## src/rtl/sonar_scheduler_pkg.sv

```systemverilog
// Shared constants for the sonar ping scheduler: state encoding, echo-time width,
// timeout sentinel and the 50 MHz default wait/holdoff budgets.
package sonar_scheduler_pkg;

    localparam logic [2:0] ST_IDLE    = 3'd0;
    localparam logic [2:0] ST_SELECT  = 3'd1;
    localparam logic [2:0] ST_START   = 3'd2;
    localparam logic [2:0] ST_WAIT    = 3'd3;
    localparam logic [2:0] ST_HOLDOFF = 3'd4;

    localparam int TIME_W_DEF = 20;

    // Wide enough for any engine width; truncated to TIME_W where it is used.
    localparam logic [63:0] TIME_SENTINEL = '1;

    // 30 ms echo timeout and 60 ms crosstalk holdoff at a 50 MHz clock.
    localparam int TIMEOUT_CYC_50M = 1_500_000;
    localparam int HOLDOFF_CYC_50M = 3_000_000;

endpackage

```

## src/rtl/sonar_scheduler_rr_pick.sv

```systemverilog
// Round-robin picker: first set bit of en_mask at or above ptr, wrapping past the
// top index back to zero.
module sonar_scheduler_rr_pick #(
    parameter int N_SENSORS = 4,
    parameter int IDX_W     = 2
) (
    input  logic [N_SENSORS-1:0] en_mask,
    input  logic [IDX_W-1:0]     ptr,
    output logic [IDX_W-1:0]     cur,
    output logic                 found
);

    always_comb begin
        logic [N_SENSORS-1:0] rot;
        int                   pos;
        // NOTE: every variable gets a default before any branch so no latch is inferred.
        rot   = N_SENSORS'({en_mask, en_mask} >> ptr);
        pos   = 0;
        cur   = '0;
        found = 1'b0;
        // rot[k] is sensor (ptr+k) mod N; scanning downward leaves the lowest hit.
        for (int k = N_SENSORS - 1; k >= 0; k--) begin
            if (rot[k]) begin
                found = 1'b1;
                pos   = int'(ptr) + k;
            end
        end
        if (pos >= N_SENSORS) pos = pos - N_SENSORS;
        if (found) cur = IDX_W'(pos);
    end

endmodule

```

## src/rtl/sonar_scheduler.sv

```systemverilog
// Round-robin ping scheduler sharing one trigger/echo engine between N_SENSORS
// sensors; publishes each echo time (or a timeout) tagged with its sensor index.
module sonar_scheduler
    import sonar_scheduler_pkg::*;
#(
    parameter int N_SENSORS   = 4,
    parameter int IDX_W       = 2,
    parameter int TIME_W      = TIME_W_DEF,
    parameter int CNT_W       = 22,
    parameter int TIMEOUT_CYC = TIMEOUT_CYC_50M,
    parameter int HOLDOFF_CYC = HOLDOFF_CYC_50M
) (
    input  logic                 CLK,
    input  logic                 RESET,
    input  logic                 run,
    input  logic [N_SENSORS-1:0] en_mask,
    output logic [IDX_W-1:0]     meas_sel,
    output logic                 meas_start,
    output logic                 meas_abort,
    input  logic                 meas_done,
    input  logic [TIME_W-1:0]    meas_time,
    output logic                 res_valid,
    output logic [IDX_W-1:0]     res_idx,
    output logic [TIME_W-1:0]    res_time,
    output logic                 res_timeout,
    output logic                 busy
);

    localparam logic [CNT_W-1:0] TIMEOUT_LAST = CNT_W'(TIMEOUT_CYC - 1);
    localparam logic [CNT_W-1:0] HOLDOFF_LAST = CNT_W'(HOLDOFF_CYC - 1);
    localparam logic [IDX_W-1:0] LAST_IDX     = IDX_W'(N_SENSORS - 1);

    logic [2:0]       state;
    logic [IDX_W-1:0] ptr;
    logic [IDX_W-1:0] cur;
    logic [IDX_W-1:0] pick_cur;
    logic             pick_found;
    logic [CNT_W-1:0] cnt;

    sonar_scheduler_rr_pick #(
        .N_SENSORS (N_SENSORS),
        .IDX_W     (IDX_W)
    ) u_pick (
        .en_mask (en_mask),
        .ptr     (ptr),
        .cur     (pick_cur),
        .found   (pick_found)
    );

    // NOTE: the whole block is plain flops (no memories), so every register is reset.
    always_ff @(posedge CLK or negedge RESET) begin
        if (!RESET) begin
            state       <= ST_IDLE;
            ptr         <= '0;
            cur         <= '0;
            cnt         <= '0;
            meas_sel    <= '0;
            meas_start  <= 1'b0;
            meas_abort  <= 1'b0;
            res_valid   <= 1'b0;
            res_idx     <= '0;
            res_time    <= '0;
            res_timeout <= 1'b0;
            busy        <= 1'b0;
        end else begin
            // NOTE: non-blocking assignments keep every flop reading pre-edge values.
            meas_start <= 1'b0;
            meas_abort <= 1'b0;
            res_valid  <= 1'b0;
            case (state)
                ST_IDLE: begin
                    if (run && pick_found) begin
                        cur      <= pick_cur;
                        meas_sel <= pick_cur;
                        busy     <= 1'b1;
                        state    <= ST_SELECT;
                    end
                end
                ST_SELECT: begin
                    meas_start <= 1'b1;
                    cnt        <= '0;
                    state      <= ST_START;
                end
                ST_START: begin
                    cnt   <= '0;
                    state <= ST_WAIT;
                end
                ST_WAIT: begin
                    // A done landing on the terminal count still wins over the timeout.
                    if (meas_done) begin
                        res_time    <= meas_time;
                        res_idx     <= cur;
                        res_timeout <= 1'b0;
                        res_valid   <= 1'b1;
                        cnt         <= '0;
                        state       <= ST_HOLDOFF;
                    end else if (cnt == TIMEOUT_LAST) begin
                        meas_abort  <= 1'b1;
                        res_time    <= TIME_W'(TIME_SENTINEL);
                        res_idx     <= cur;
                        res_timeout <= 1'b1;
                        res_valid   <= 1'b1;
                        cnt         <= '0;
                        state       <= ST_HOLDOFF;
                    end else begin
                        cnt <= cnt + 1'b1;
                    end
                end
                ST_HOLDOFF: begin
                    if (cnt == HOLDOFF_LAST) begin
                        ptr   <= (cur == LAST_IDX) ? '0 : cur + 1'b1;
                        busy  <= 1'b0;
                        state <= ST_IDLE;
                    end else begin
                        cnt <= cnt + 1'b1;
                    end
                end
                default: begin
                    busy  <= 1'b0;
                    state <= ST_IDLE;
                end
            endcase
        end
    end

endmodule
```

## config.mk

```make
export PLATFORM = ihp-sg13g2
export DESIGN_NAME = sonar_scheduler
export DESIGN_NICKNAME = d
export VERILOG_FILES = /design/src/rtl/sonar_scheduler_pkg.sv /design/src/rtl/sonar_scheduler_rr_pick.sv /design/src/rtl/sonar_scheduler.sv
export SDC_FILE = /design/constraint.sdc
export NUM_CORES = 1
export LEC_CHECK = 0
export BUFFER_PORTS_ARGS = -buffer_cell sg13g2_buf_1
export CAP_MARGIN = 30
export CORE_MARGIN = 30
export CORE_UTILIZATION = 49
export CTS_BUF_LIST = sg13g2_buf_16
export DETAILED_ROUTE_END_ITERATION = 10
export PLACE_DENSITY = 0.85
export SYNTH_ARGS = -nofsm -noshare
export SYNTH_HDL_FRONTEND = slang
export SYNTH_HIERARCHICAL = 1
export SYNTH_SLANG_ARGS = --single-unit
```

## constraint.sdc

```tcl
create_clock -name CLK -period 2.1 [get_ports CLK]
set_clock_uncertainty 0.2 [all_clocks]
set_input_delay 0.42 -clock CLK [delete_from_list [all_inputs] [get_ports CLK]]
set_output_delay 0.42 -clock CLK [all_outputs]
set_load 0.03 [all_outputs]
```

; Word level (Yosys, flattened, before mapping)
; Index checks and enable logic that the tools add are counted.
[classes]
shifts = 1
div = 0
n_mux = 35
n_reduce_logical = 12
n_eq_ne = 11
addsub = 6
mul = 0
n_bitwise = 1
n_lt_le_gt_ge = 1
[op_table]
columns = operator, count
row1 = $mux W32, 4
row2 = $mux W22, 3
row3 = $pmux W22 S3, 1
row4 = $mux W20, 2
row5 = $ge A32 B4 Y1 const B, 1
row6 = $add A22 B1 Y22 const B, 1
row7 = $eq A22 B21 Y1 const B, 1
row8 = $eq A22 B22 Y1 const B, 1
row9 = $pmux W3 S5, 1
row10 = $mux W1, 14
row11 = $mux W3, 4
row12 = $mux W2, 5
row13 = $reduce_and A2 Y1, 4
row14 = $shr A8 B2 Y4, 1
row15 = $add A2 B2 Y3 const B, 2
row16 = $eq A3 B2 Y1 const B, 2
row17 = $ne A2 B2 Y1 const B, 3
row18 = $reduce_and A3 Y1, 2
row19 = $add A2 B1 Y3 const B, 1
row20 = $eq A3 B1 Y1 const B, 1
row21 = $eq A3 B3 Y1 const B, 1
row22 = $logic_not A3 Y1, 1
row23 = $ne A3 B3 Y1 const B, 1
row24 = $pmux W1 S3, 1
row25 = other kinds (9), 9
[totals]
mem_bits_ro = 0
output_inout_bits = 29
latchBits = 0
memories = 0
word_cells = 78
register_bits = 56
mem_bits_rw = 0
inputBits = 28

; Depth between registers and ports, before layout
; Gate-level depths: netlist of run 1.
[depth]
ltp_word = 8
ltp_mapped = 7
depth_no_buf = 6

; Hierarchy
; The synthesis of run 1 kept the hierarchy.
[by_module_without_submodules]
columns = module, seq_area_each_um2, n_inst, cells_per_inst, area_each_um2
row1 = sonar_scheduler, 2743.4, 1, 292, 4898.1
row2 = sonar_scheduler_rr_pick, 0.0, 1, 13, 136.1

; Least setup slack after synthesis of run 1
; Ideal clock, no wire load.
[synth_timing]
path_type = reg2reg
start = register cnt[3]
end = register cnt[15]
stages_incl_launch_ff = 7
n_path_buf = 0
synth_period_minus_slack_ps = 1469
path_slack_ps = 631
setup_time_ps = 125
t_required_ps = 1775
arrival_time_ps = 1144
path_cell_list = dfrbpq_1 nand3_1 nor4_2 nand3b_1 nor4_1 xnor2_1 nor2_1
[synth_via]
elab_chain_cells = 4
[synth_lines]
columns = item, line
row1 = from (decl), sonar_scheduler.sv:38  ; logic [CNT_W-1:0] cnt;
row2 = from (signal assigned), sonar_scheduler.sv:106  ; cnt <= cnt + 1'b1;
row3 = from (signal assigned), sonar_scheduler.sv:115  ; cnt <= cnt + 1'b1;
row4 = $add A22 B1 Y22 / $eq A22 B21 Y1 (equally long branches), "sonar_scheduler.sv:106, sonar_scheduler.sv:115, sonar_scheduler.sv:97"
row5 = $mux W22, sonar_scheduler.sv:97  ; end else if (cnt == TIMEOUT_LAST) begin
row6 = $mux W22, sonar_scheduler.sv:90  ; if (meas_done) begin
row7 = $pmux W22 S3, sonar_scheduler.sv:70  ; case (state)
; Parallel ways exist; a longest one is shown, timed or not. The select of a mux whose other input is x is not followed.
; A chain may end at the register's enable or synchronous reset.

; Final worst setup path of run 1
[layout_timing]
start = register cnt[9]
end = register cnt[3]
[layout_via]
elab_chain_cells = 4
[layout_lines]
columns = item, line
row1 = $eq A22 B21 Y1, sonar_scheduler.sv:97
row2 = $mux W22, sonar_scheduler.sv:97
row3 = $mux W22, sonar_scheduler.sv:90
row4 = $pmux W22 S3, sonar_scheduler.sv:70
; Parallel ways exist; a longest one is shown, timed or not.

==> results, run 1 <==
- The register clock-pin slew on the reported worst setup and hold paths is 0.02 ns.
- For the worst setup path, the data required time is 1.94 ns.
- Once detail routing completed, the nets flagged for antenna violations numbered 0.
- The die footprint is 26000 µm².
- Once the floorplan was initialized, standard cells occupied 50.8% of the core.
- The power after layout is 3.83 mW.
- Dividing the detail-routed via count by the number of cells gives 6.30.
- The number of top-level design ports is 57.
- Traced cell by cell, the critical path runs through and2_1, nand4_1, or4_1, a21oi_2, buf_1, or3_1, a21oi_1.
- The placed wire-length estimate after detailed placement is 8.20 mm.
- Setup slack closes at 0.349 ns.
- The category of the worst setup path capture point is a flip-flop.
- Across every metal layer, demand over resource in global routing totals 5.23%.
- The initial antenna violation count is 0.
- The worst-skew pair later-pin latency is 0.16 ns.
- The total power density per cell area is 641 nW/µm².
- The number of hold buffers added after cts is 0.
- The maximum number of pins on one net before global-route repair is 9.
- The tightest hold margin is 0.0944 ns.
- 0 antenna diodes ended up in the layout.
- Of the cells placed in the final design, the portion with a size suffix greater than 1 is 4.42%.
- The max-slew violation total from the final report was 0.
- The fraction of the cycle the final worst path needs is 83.4%.
- The sort of element at the start of the critical path is a flip-flop.
- After synthesis, flip-flops and latches occupy 54.5% of the total area.
- The largest delay contributor family on the critical path is simple AND/OR/NAND/NOR gates.
- For this design, the slowest cell found on the critical path is sg13g2_or4_1.
- Measured along the y axis, the die boundary spans 161 µm.
- The via count of the first global-routing pass is 2421.
- The critical setup path kind is flip-flop to flip-flop.
- After synthesis, the netlist uses 28 different library cells.
- The number of iterations in the first detailed-routing pass is 4.
- The violation count after the first detailed-route iteration is 151.
- The layer flagged by global routing as most heavily used is Metal2.
- The critical path's largest stage delay is 0.32 ns.
- The cell sitting at the root of the clock tree is a sg13g2_buf_16.
- The synthesized design spends more area on one cell type than any other, namely sg13g2_dfrbpq_1.
- VDD sags by at most 6.74 mV.
- Routability-driven placement finished with a final weighted congestion of 0.570.
- The Metal3 global-route usage is 8.79%.
- The worst pin sits at a relative slew slack of 86.0%.
- The tap cell count is 0.
- Synthesis inferred 56 register bits.
- The number of levels in the clock H-tree is 3.
- The row count is 26.
- The run finished with clean final reports.
- The longest clock path from root to sink contains 2 buffers.
- The first global-routing pass estimated 15.5 mm of wire.
- Setup repair after global routing left no endpoint under its margin.
- The worst path needs 1.75 ns of the cycle, external delays included.
- After clock tree synthesis, the repair step resized 0 gates.
- The number of sinks driven by the clock tree is 56.
- Data arrives at the worst endpoint at 1.59 ns.
- TritonCTS built the clock tree.
- The number of failing hold endpoints at the final stage is 0.
- After the last flow step, the layout net total stands at 415.
- The number of buffers added by the clock tree synthesis step is 9.
- For the pin with the worst max-slew slack, the measured transition is 0.351 ns.
- The total nets after synthesis is 333.
- The fraction of post-synthesis cell area in the top cell type by area is 54.5%.
- The class of the most critical hold timing path is flip-flop to flip-flop.
- Max-cap violations in this run came to 0.
- The Metal2 global-route usage is 12.5%.
- The leakage dissipation is 285 nW.
- The total grt overflow is 0.
- For this run, global-route usage on Metal4 was measured as 0.0519%.
- The combined buffer and inverter count along the critical path is 1.
- Yosys printed 4 warnings.
- The core region is 9910 µm².
- The summed instance area of the synthesized netlist is 5030 µm².
- The detailed-route DRC error count is 0.
- The synthesized area per cell is 16.5 µm².
- The post-CTS setup repair buffer count is 0.
- The final core utilization is 60.2%.
- The setup slack at placement is 0.393 ns.
- The overall via count from detail_route is 2424.
- The instance count of the mapped netlist is 305.
- Measured along the x axis, the die boundary spans 161 µm.
- The post-detailed-route wirelength per cell is 26.5 µm.
- The max-fanout violation count is 0.
- The port buffer count is 56.
- For the final routed database, the setup TNS stands at 0 ns.
- The top fanout value on the critical path is 7.
- Setup violations remaining at the end of the flow were counted as 0.
- Yosys attributes the largest share of cell area to sg13g2_dfrbpq_1, sg13g2_inv_1, sg13g2_a22oi_1.
- The final layout contains routed wiring with a total length of 10.2 mm.
- The filler cell count is 488.
- The signed area change from the synthesized netlist to the final layout is 18.5%.
- For this run, the top clock speed supported by timing is 571 MHz.
metal layers:
layer / part of all wire (%) / routed length [µm]
Metal5: 0 / 0
Metal2: 49 / 4970
Metal4: 3.0 / 311
Metal3: 48 / 4940
report_power, final:
group	internal, mW	switching [mW]
combinational	0.295	0.704
clock	0.622	0.281
sequential	1.82	0.107
final timing paths:
path	from	to	slack, ns	depth (start not counted)
max	cnt[9]	cnt[3]	0.35	7
min	res_time[0]	res_time[0]	0.09	2
max reg2reg	cnt[9]	cnt[3]	0.35	7
min reg2reg	res_time[0]	res_time[0]	0.09	2
max in group asynchronous	RESET	state[2]	0.82	3
min in group asynchronous	RESET	cnt[4]	0.42	1
worst register-to-register path, delay by kind of cell, from the launching register on:
| kind | cells | stage delay, ns |
|---|---|---|
| AND/OR/NAND/NOR | 4 | 0.80 |
| flip-flops | 1 | 0.24 |
| AO/OA/AOI/OAI | 2 | 0.20 |
| buffers and inverters | 1 | 0.18 |
synth_stat cells, drive strengths merged:
master	count
and3	1
xor2	1
a221oi	4
and4	2
or3	4
or4	2
dfrbpq	56
nand3b	3
nand3	10
buf	8
nand2	19
nor2b	5
a21oi	14
a21o	3
xnor2	12
inv	53
mux2	8
nor2	29
or2	2
a22oi	21
nand2b	4
nand4	4
o21ai	14
nor4	12
nor3	9
and2	5
per-stage QoR:
| step | area, µm² | cells |
|---|---|---|
| after detailed placement | 5560 | 376 |
| after global routing | 5970 | 385 |
| after global placement | 5560 | 376 |
| final | 5970 | 385 |
| after floorplan | 5030 | 305 |
| after CTS | 5970 | 385 |
flip-flops by register name (all words and copies together), names as in the netlist:
signal,cells
res_idx,2
busy,1
res_timeout,1
ptr,2
res_valid,1
meas_start,1
meas_abort,1
state,3
cur,2
res_time,20
cnt,22
cell type report:
cell class                      instances  area (µm²)  area share, %
Sequential cell                        56        2740           46.0
Timing Repair Buffer                   79         581           9.73
Multi-Input combinational cell        188        1950           32.6
Inverter                               53         288           4.84
Clock buffer                            9         408           6.84
cells by family (layout without fill, tap and decap cells):
group | Yosys count | in the layout | share of synthesized area, %
AO/OA/AOI/OAI | 56 | 56 | 11.7
multiplexers | 8 | 8 | 2.88
AND/OR/NAND/NOR | 111 | 111 | 20.3
buffers and inverters | 61 | 141 | 6.88
flip-flops | 56 | 56 | 54.5
XOR/XNOR | 13 | 13 | 3.75
cells in the final DEF (no fill, tap or decap), types with 12 or more instances in the layout:
cell             instances
sg13g2_dfrbpq_1         56
sg13g2_o21ai_1          14
sg13g2_nand2_1          19
sg13g2_xnor2_1          12
sg13g2_a22oi_1          21
sg13g2_inv_1            53
sg13g2_a21oi_1          12
sg13g2_buf_1            75
sg13g2_nor2_1           29
Note: power is estimated with default switching activity, not from simulation.
==> run 2, diff against run 1 <==
Settings changed: PLACE_DENSITY 0.85 to 0.88.
Clock period 2.1 ns to 1.4 ns, I/O delays scaled along.
==> run 2 against run 1 <==
  * The flow now finishes with violations (negative setup slack)
  * Hold slack got worse by 0.011 ns
  * Sequential power rose by 51%
  * Highest routed layer unchanged
  * Power rose by 65%
==> results, run 2 (synthesis results as in run 1) <==
- The count of antenna-violating nets left after detailed routing is 0 (unchanged).
- The final reports fail on negative setup slack.
- The worst setup path is of the flip-flop to flip-flop kind.
- The violation count after the first detailed-route iteration is 221 (+46%).
- The max-fanout violation count is 0 (unchanged).
- The critical path required time is 1.23 ns (-0.71 ns).
- The total power density per cell area is 897 nW/µm² (+40%).
- The number of buffers added by the clock tree synthesis step is 9 (unchanged).
- The post-detailed-route wirelength per cell is 29.1 µm (+9.6%).
- The detailed router used layers up to and including Metal4.
- The placed wire-length estimate after detailed placement is 9.30 mm (+14%).
- The global-route wire length before repair was 18.8 mm (+22%).
- The minimum period implied by the final worst setup slack is 1.53 ns (-0.223 ns).
- The total grt overflow is 0 (unchanged).
- The Metal3 wirelength from detailed routing is 5.58 mm (+13%).
- The max-slew violation total from the final report is 0 (unchanged).
- The register clock-pin slew on the reported worst setup and hold paths came to 0.03 ns (about the same).
- The reported max-cap violation count is 0 (unchanged).
- The via count of the first global-routing pass is 2711 (+12%).
- The placeable core area is 9910 µm² (unchanged).
- The weighted congestion reported at the end of routability-driven placement was 0.577 (+1.4%).
- The number of iterations in the first detailed-routing pass is 4 (unchanged).
- The class of the most critical hold timing path is input port to flip-flop.
- The power after layout came to 6.32 mW (+65%).
- The initial antenna violation count is 0 (unchanged).
- The maximum number of pins on one net before global-route repair is 9 (unchanged).
- The minimum setup slack among reg-to-reg paths came to -0.13 ns (-0.48 ns).
- The area growth from synthesis to layout is 39.9%.
- The worst setup path is launched from a flip-flop.
- The worst-skew pair later-pin latency was 0.16 ns (about the same).
- The number of top-level design ports is 57 (unchanged).
- The port buffer count came to 56 (unchanged).
- The aggregate routed wire length is 13.3 mm (+30%).
- The worst register-to-register path begins at cnt[10].
- Setup repair after global routing could not meet its margin everywhere.
- The wire length the detailed router placed on Metal2 is 6.73 mm (+35%).
- The total Metal4 wirelength after detailed routing is 988 µm (+220%).
- The via-per-instance ratio is 6.26 (-0.57%).
- The maximum number of buffers from clock root to sink came to 2 (unchanged).
- The ratio of cells with drive above 1 in the final layout came to 21.0% (+17 points).
- The number of failing hold endpoints at the final stage was 0 (unchanged).
- The library cell appearing most often on the critical path is sg13g2_buf_1.
- The horizontal die dimension came to 161 µm (unchanged).
- The critical path's largest stage delay came to 0.18 ns (-0.14 ns).
- The overall via count from detail_route was 2861 (+18%).
- The transition time at the pin with the least slew margin is 0.231 ns (-0.120 ns).
- The die height came to 161 µm (unchanged).
- The combined buffer and inverter count along the critical path is 3 (+2).
- The worst hold path begins at meas_time[6].
- The top fanout value on the critical path is 4 (-3).
- The TritonCTS clock tree is done.
- The fraction of the cycle the final worst path needs was 109% (+26 points).
- The total inserted antenna cells is 0 (unchanged).
- Traced cell by cell, the critical path runs through buf_1, and2_2, nand4_1, buf_1, nor4_2, buf_2, nor3_2, xnor2_1, nor2_1.
- The arrival time at the worst endpoint is 1.36 ns (-0.23 ns).
- The die footprint was 26000 µm² (unchanged).
- The initial core utilization is 50.8% (unchanged).
- The final setup violation count is 39 (+39).
- The run finished, with violations left.
- On the critical path the largest part of the delay comes from simple AND/OR/NAND/NOR gates.
- The timing-limited maximum frequency is 654 MHz (+15%).
- The row count is 26 (unchanged).
- The most common cell after layout, fill and taps aside is sg13g2_buf_1.
- The leakage dissipation is 242 nW (-15%).
- The worst setup path is captured at a flip-flop.
- The final core utilization is 71.1% (+11 points).
- The number of flip-flops under the largest register name was 22 (unchanged).
- The number of sinks driven by the clock tree was 56 (unchanged).
- The number of levels in the clock H-tree is 3 (unchanged).
- Tracing the worst setup path back leads to its startpoint at cnt[10].
- In the final layout, the registers with the most flip-flops are cnt: 22 flops, res_time: 20 flops, state: 3 flops.
- The maximum resistive drop on vdd is 13.6 mV (+100%).
- The filler cell count is 380 (-22%).
- The final setup slack of the worst path is -0.128 ns (-0.477 ns).
- The detailed-route DRC error count came to 0 (unchanged).
- The critical-path cell with the highest stage delay is sg13g2_dfrbpq_1.
- Counting flops per register, the top entry is cnt.
- In the layout the commonest cells are sg13g2_buf_1, sg13g2_inv_1, sg13g2_dfrbpq_1, sg13g2_a22oi_1, sg13g2_nor2_1.
- The cell at the root of the clock tree is sg13g2_buf_16.
- The post-route setup TNS came to -2.54 ns (-2.54 ns).
- The headroom to the max-slew limit is 90.8% (+4.8 points).
- The tap cell count came to 0 (unchanged).
- The number of nets in the layout was 480 (+16%).
- The total track usage is 6.34% (+1.1 points).
==> run 2: cell types whose count changed in the layout (fill, tap and decap cells not counted), sizes merged <==
cell / before / now
buf: 88 / 153
inv: 53 / 60
==> run 2: metal layers <==
metal	vias up	track usage, %
Metal1	1383	-
Metal4	0	0.208
Metal5	-	0
Metal3	128	9.62
Metal2	1350	16.3
==> run 2: cell type report <==
type | instances | area [µm²] | share of cell area, %
Clock buffer | 9 | 408 | 5.80
Clock inverter | 7 | 38.1 | 0.541
Inverter | 53 | 294 | 4.17
Multi-Input combinational cell | 188 | 2190 | 31.1
Sequential cell | 56 | 2760 | 39.2
Timing Repair Buffer | 144 | 1350 | 19.2
==> run 2: report_power, final <==
part           internal, mW  switching [mW]
Clock                 0.950           0.465
Combinational         0.735            1.28
Sequential             2.73           0.157
==> run 2: repair_timing <==
item,in CTS,in global routing
endpoints found under the hold margin,0,0
pin swaps,27,44
resized for setup,37,42
setup buffers,18,6
hold buffers,0,0
endpoints found under the setup margin,39,51
==> run 2: worst paths after layout <==
check                              end  cells after the start
min reg2reg                res_time[6]                      2
min in group asynchronous      cnt[10]                      2
max in group asynchronous      cnt[13]                      2
max                            cnt[12]                      9
min                        res_time[6]                      3
max reg2reg                    cnt[12]                      9
==> run 2: tightest hold or removal path, delay by kind of cell <==
kind,cells,cell delay [ns]
buffers and inverters,2,0.08
AOI/OAI and AO/OA,1,0.04
==> run 2: per-stage QoR <==
stage	hold slack, ns	worst slack (ns)	area [µm²]	std cells
final	0.0832	-0.128	7040	457
after detailed placement	0.0879	-0.0807	5970	419
after global routing	0.0719	-0.188	7040	457
after floorplan	0.0758	-0.0613	5050	305
after CTS	0.0752	-0.0512	6760	452
after global placement	0.0763	-0.0292	5970	419
==> run 3, diff against run 2 <==
Settings changed: CORE_ASPECT_RATIO set to 1.25, CTS_BUF_LIST sg13g2_buf_16 to unset, SETUP_SLACK_MARGIN set to 0.15.
==> run 3 against run 2 <==
  * The run still ends with negative setup slack unresolved
  * Clock power decreased by 54%
  * First-iteration DRC count down 11%
  * Final cell count rose by 4.4%
  * Routed wire length fell by 0.75%
  * Global-route usage up 0.11 points
  * Setup slack improved by 0.013 ns
  * Combinational power fell by 5%
  * Flip-flop and latch count unchanged
  * Clock-buffer cell count rose by 7
==> results, run 3 (synthesis results as in run 1) <==
- The total power density per cell area is 783 nW/µm² (-13%).
- The reported max-cap violation count is 0 (unchanged).
- The library cell used most frequently in the layout, excluding fill and tap cells, is sg13g2_buf_1.
- The number of iterations in the first detailed-routing pass was 4 (unchanged).
- The multi-input combinational cell area is 2180 µm² (-0.41%).
- The number of buffers added by the clock tree synthesis step was 9 (unchanged).
- The leakage dissipation is 240 nW (-1.1%).
- The via-per-instance ratio is 6.31 (+0.73%).
- The max-slew violation total from the final report came to 0 (unchanged).
- The die height came to 173 µm (+7.4%).
- The top cell types in the final layout, fill and taps aside, are sg13g2_buf_1, sg13g2_inv_1, sg13g2_dfrbpq_1, sg13g2_a22oi_1, sg13g2_buf_2.
- The tree is rooted in a sg13g2_buf_4.
- The register clock-pin slew on the reported worst setup and hold paths came to 0.05 ns (+0.02 ns).
- The global-route wire length before repair is 19.0 mm (+1.2%).
- The wire length the detailed router placed on Metal2 is 7.00 mm (+4.0%).
- The count of antenna-violating nets left after detailed routing is 0 (unchanged).
- The post-detailed-route wirelength per cell is 27.7 µm (-4.9%).
- The checks that failed: negative setup slack.
- The final core utilization came to 70.2% (-0.90 points).
- The number of flip-flops under the largest register name came to 22 (unchanged).
- The run finished, with violations left.
- The largest registers in the layout are cnt: 22 flops, res_time: 20 flops, state: 3 flops.
- The maximum resistive drop on vdd came to 8.35 mV (-39%).
- The maximum number of buffers from clock root to sink is 2 (unchanged).
- The weighted congestion reported at the end of routability-driven placement came to 0.572 (-0.88%).
- The initial antenna violation count was 0 (unchanged).
- The filler cell count is 394 (+3.7%).
- The via count of the first global-routing pass is 2742 (+1.1%).
- The final setup violation count is 38 (-2.6%).
- The initial core utilization is 50.9% (+0.075 points).
- The post-route setup TNS is -1.82 ns (+0.729 ns).
- The maximum number of pins on one net before global-route repair is 9 (unchanged).
- The total inserted antenna cells was 0 (unchanged).
- The violation count after the first detailed-route iteration is 196 (-11%).
- From synthesis to final layout, the design area changed by 37.9%.
- The largest register by flop count is cnt.
- The transition time at the pin with the least slew margin is 0.234 ns (+0.00298 ns).
- The overall via count from detail_route is 3008 (+5.1%).
- The final instance count without filler cells came to 477 (+4.4%).
- The top fanout value on the critical path is 4 (unchanged).
- The row count came to 29 (+12%).
- The timing-limited maximum frequency was 660 MHz (+0.83%).
- The detailed-route DRC error count was 0 (unchanged).
- The horizontal die dimension is 151 µm (-6.6%).
- The tap cell count is 0 (unchanged).
- The category of the worst setup path capture point is a flip-flop.
- The Metal3 wirelength from detailed routing is 5.15 mm (-7.8%).
- The number of failing hold endpoints at the final stage came to 0 (unchanged).
- The critical path required time is 1.32 ns (+0.09 ns).
- The worst-skew pair later-pin latency is 0.24 ns (+0.08 ns).
- The number of nets in the layout was 500 (+4.2%).
- The setup slack at placement is -0.0813 ns (-0.000671 ns).
- The number of levels in the clock H-tree is 3 (unchanged).
- The aggregate routed wire length was 13.2 mm (-0.75%).
- The TritonCTS clock tree is done.
- The final setup slack of the worst path is -0.116 ns (+0.0126 ns).
- The total area of sequential cells came to 2770 µm² (+0.46%).
- The total grt overflow came to 0 (unchanged).
- The max-fanout violation count is 0 (unchanged).
- The placeable core area is 9890 µm² (-0.15%).
- The minimum period implied by the final worst setup slack is 1.52 ns (-0.0126 ns).
- The placed instance count is 414 (-1.2%).
- The total Metal4 wirelength after detailed routing is 1.05 mm (+6.3%).
- The port buffer count was 56 (unchanged).
- The fraction of the cycle the final worst path needs is 108% (-0.90 points).
- The total track usage is 6.45% (+0.11 points).
- The sort of element at the start of the critical path is a flip-flop.
- The headroom to the max-slew limit is 90.7% (-0.12 points).
- The die footprint came to 26100 µm² (+0.29%).
- The tightest min-delay check is of the input port to flip-flop type.
- The arrival time at the worst endpoint came to 1.44 ns (+0.08 ns).
- Setup repair after global routing could not meet its margin everywhere.
- The ratio of cells with drive above 1 in the final layout is 22.4% (+1.4 points).
- The power after layout was 5.44 mW (-14%).
- The number of sinks driven by the clock tree is 56 (unchanged).
- The critical setup path kind is flip-flop to flip-flop.
- The placed wire-length estimate after detailed placement is 8.63 mm (-7.2%).
- The number of top-level design ports came to 57 (unchanged).
run 3: cell count changes in the layout (fill, tap and decap cells not counted), sizes merged:
| cell | change |
|---|---|
| buf | +19 |
| dlygate4sd3 | +8 |
| inv | -7 |
run 3: per-layer routing:
layer / part of all wire, % / GRT usage, %
Metal3: 39 / 8.82
Metal2: 53 / 17.8
Metal4: 8.0 / 0.0682
Metal5: 0 / 0
run 3: cell type report:
type,count,area share (%)
Sequential cell,56,40.0
Multi-Input combinational cell,188,31.4
Timing Repair Buffer,164,21.8
Inverter,53,4.23
Clock buffer,16,2.61
run 3: critical path, stage by stage (launching register included):
cell and delay (ns):
sg13g2_dfrbpq_2 0.21, sg13g2_and3_1 0.12, sg13g2_nand3_1 0.14, sg13g2_buf_2 0.12, sg13g2_nor3_2 0.16, sg13g2_a21oi_2 0.13, sg13g2_buf_2 0.11, sg13g2_nand3_1 0.04
sg13g2_mux2_1 0.16
run 3: what timing repair did:
action / in CTS / in global routing
resized for setup: 38 / 20
hold buffers: 8 / 0
pin swaps: 42 / 32
endpoints found under the setup margin: 51 / 55
endpoints found under the hold margin: 8 / 0
setup buffers: 24 / 15
run 3: power by group:
group          switching, mW  total [mW]  internal, mW
sequential             0.162        2.88          2.72
combinational           1.23        1.91         0.682
clock                  0.354       0.648         0.294
total                   1.74        5.44          3.69
run 3: per-stage QoR:
step | cell area (µm²) | hold WS [ns]
global placement | 6050 | 0.0792
global route | 6940 | 0.00131
finish | 6940 | 0.0109
CTS | 6750 | 0.00222
floorplan | 5160 | 0.0781
detailed placement | 6050 | 0.0744
run 3: final timing paths:
| kind | start | to | slack [ns] | cells after the start |
|---|---|---|---|---|
| max | cnt[2] | cnt[21] | -0.12 | 8 |
| max in group asynchronous | RESET | res_time[17] | 0.53 | 3 |
| max reg2reg | cnt[2] | cnt[21] | -0.12 | 8 |
| min in group asynchronous | RESET | cnt[1] | 0.20 | 1 |
| min reg2reg | res_idx[0] | res_idx[0] | 0.09 | 2 |
| min | meas_time[1] | res_time[1] | 0.01 | 3 |
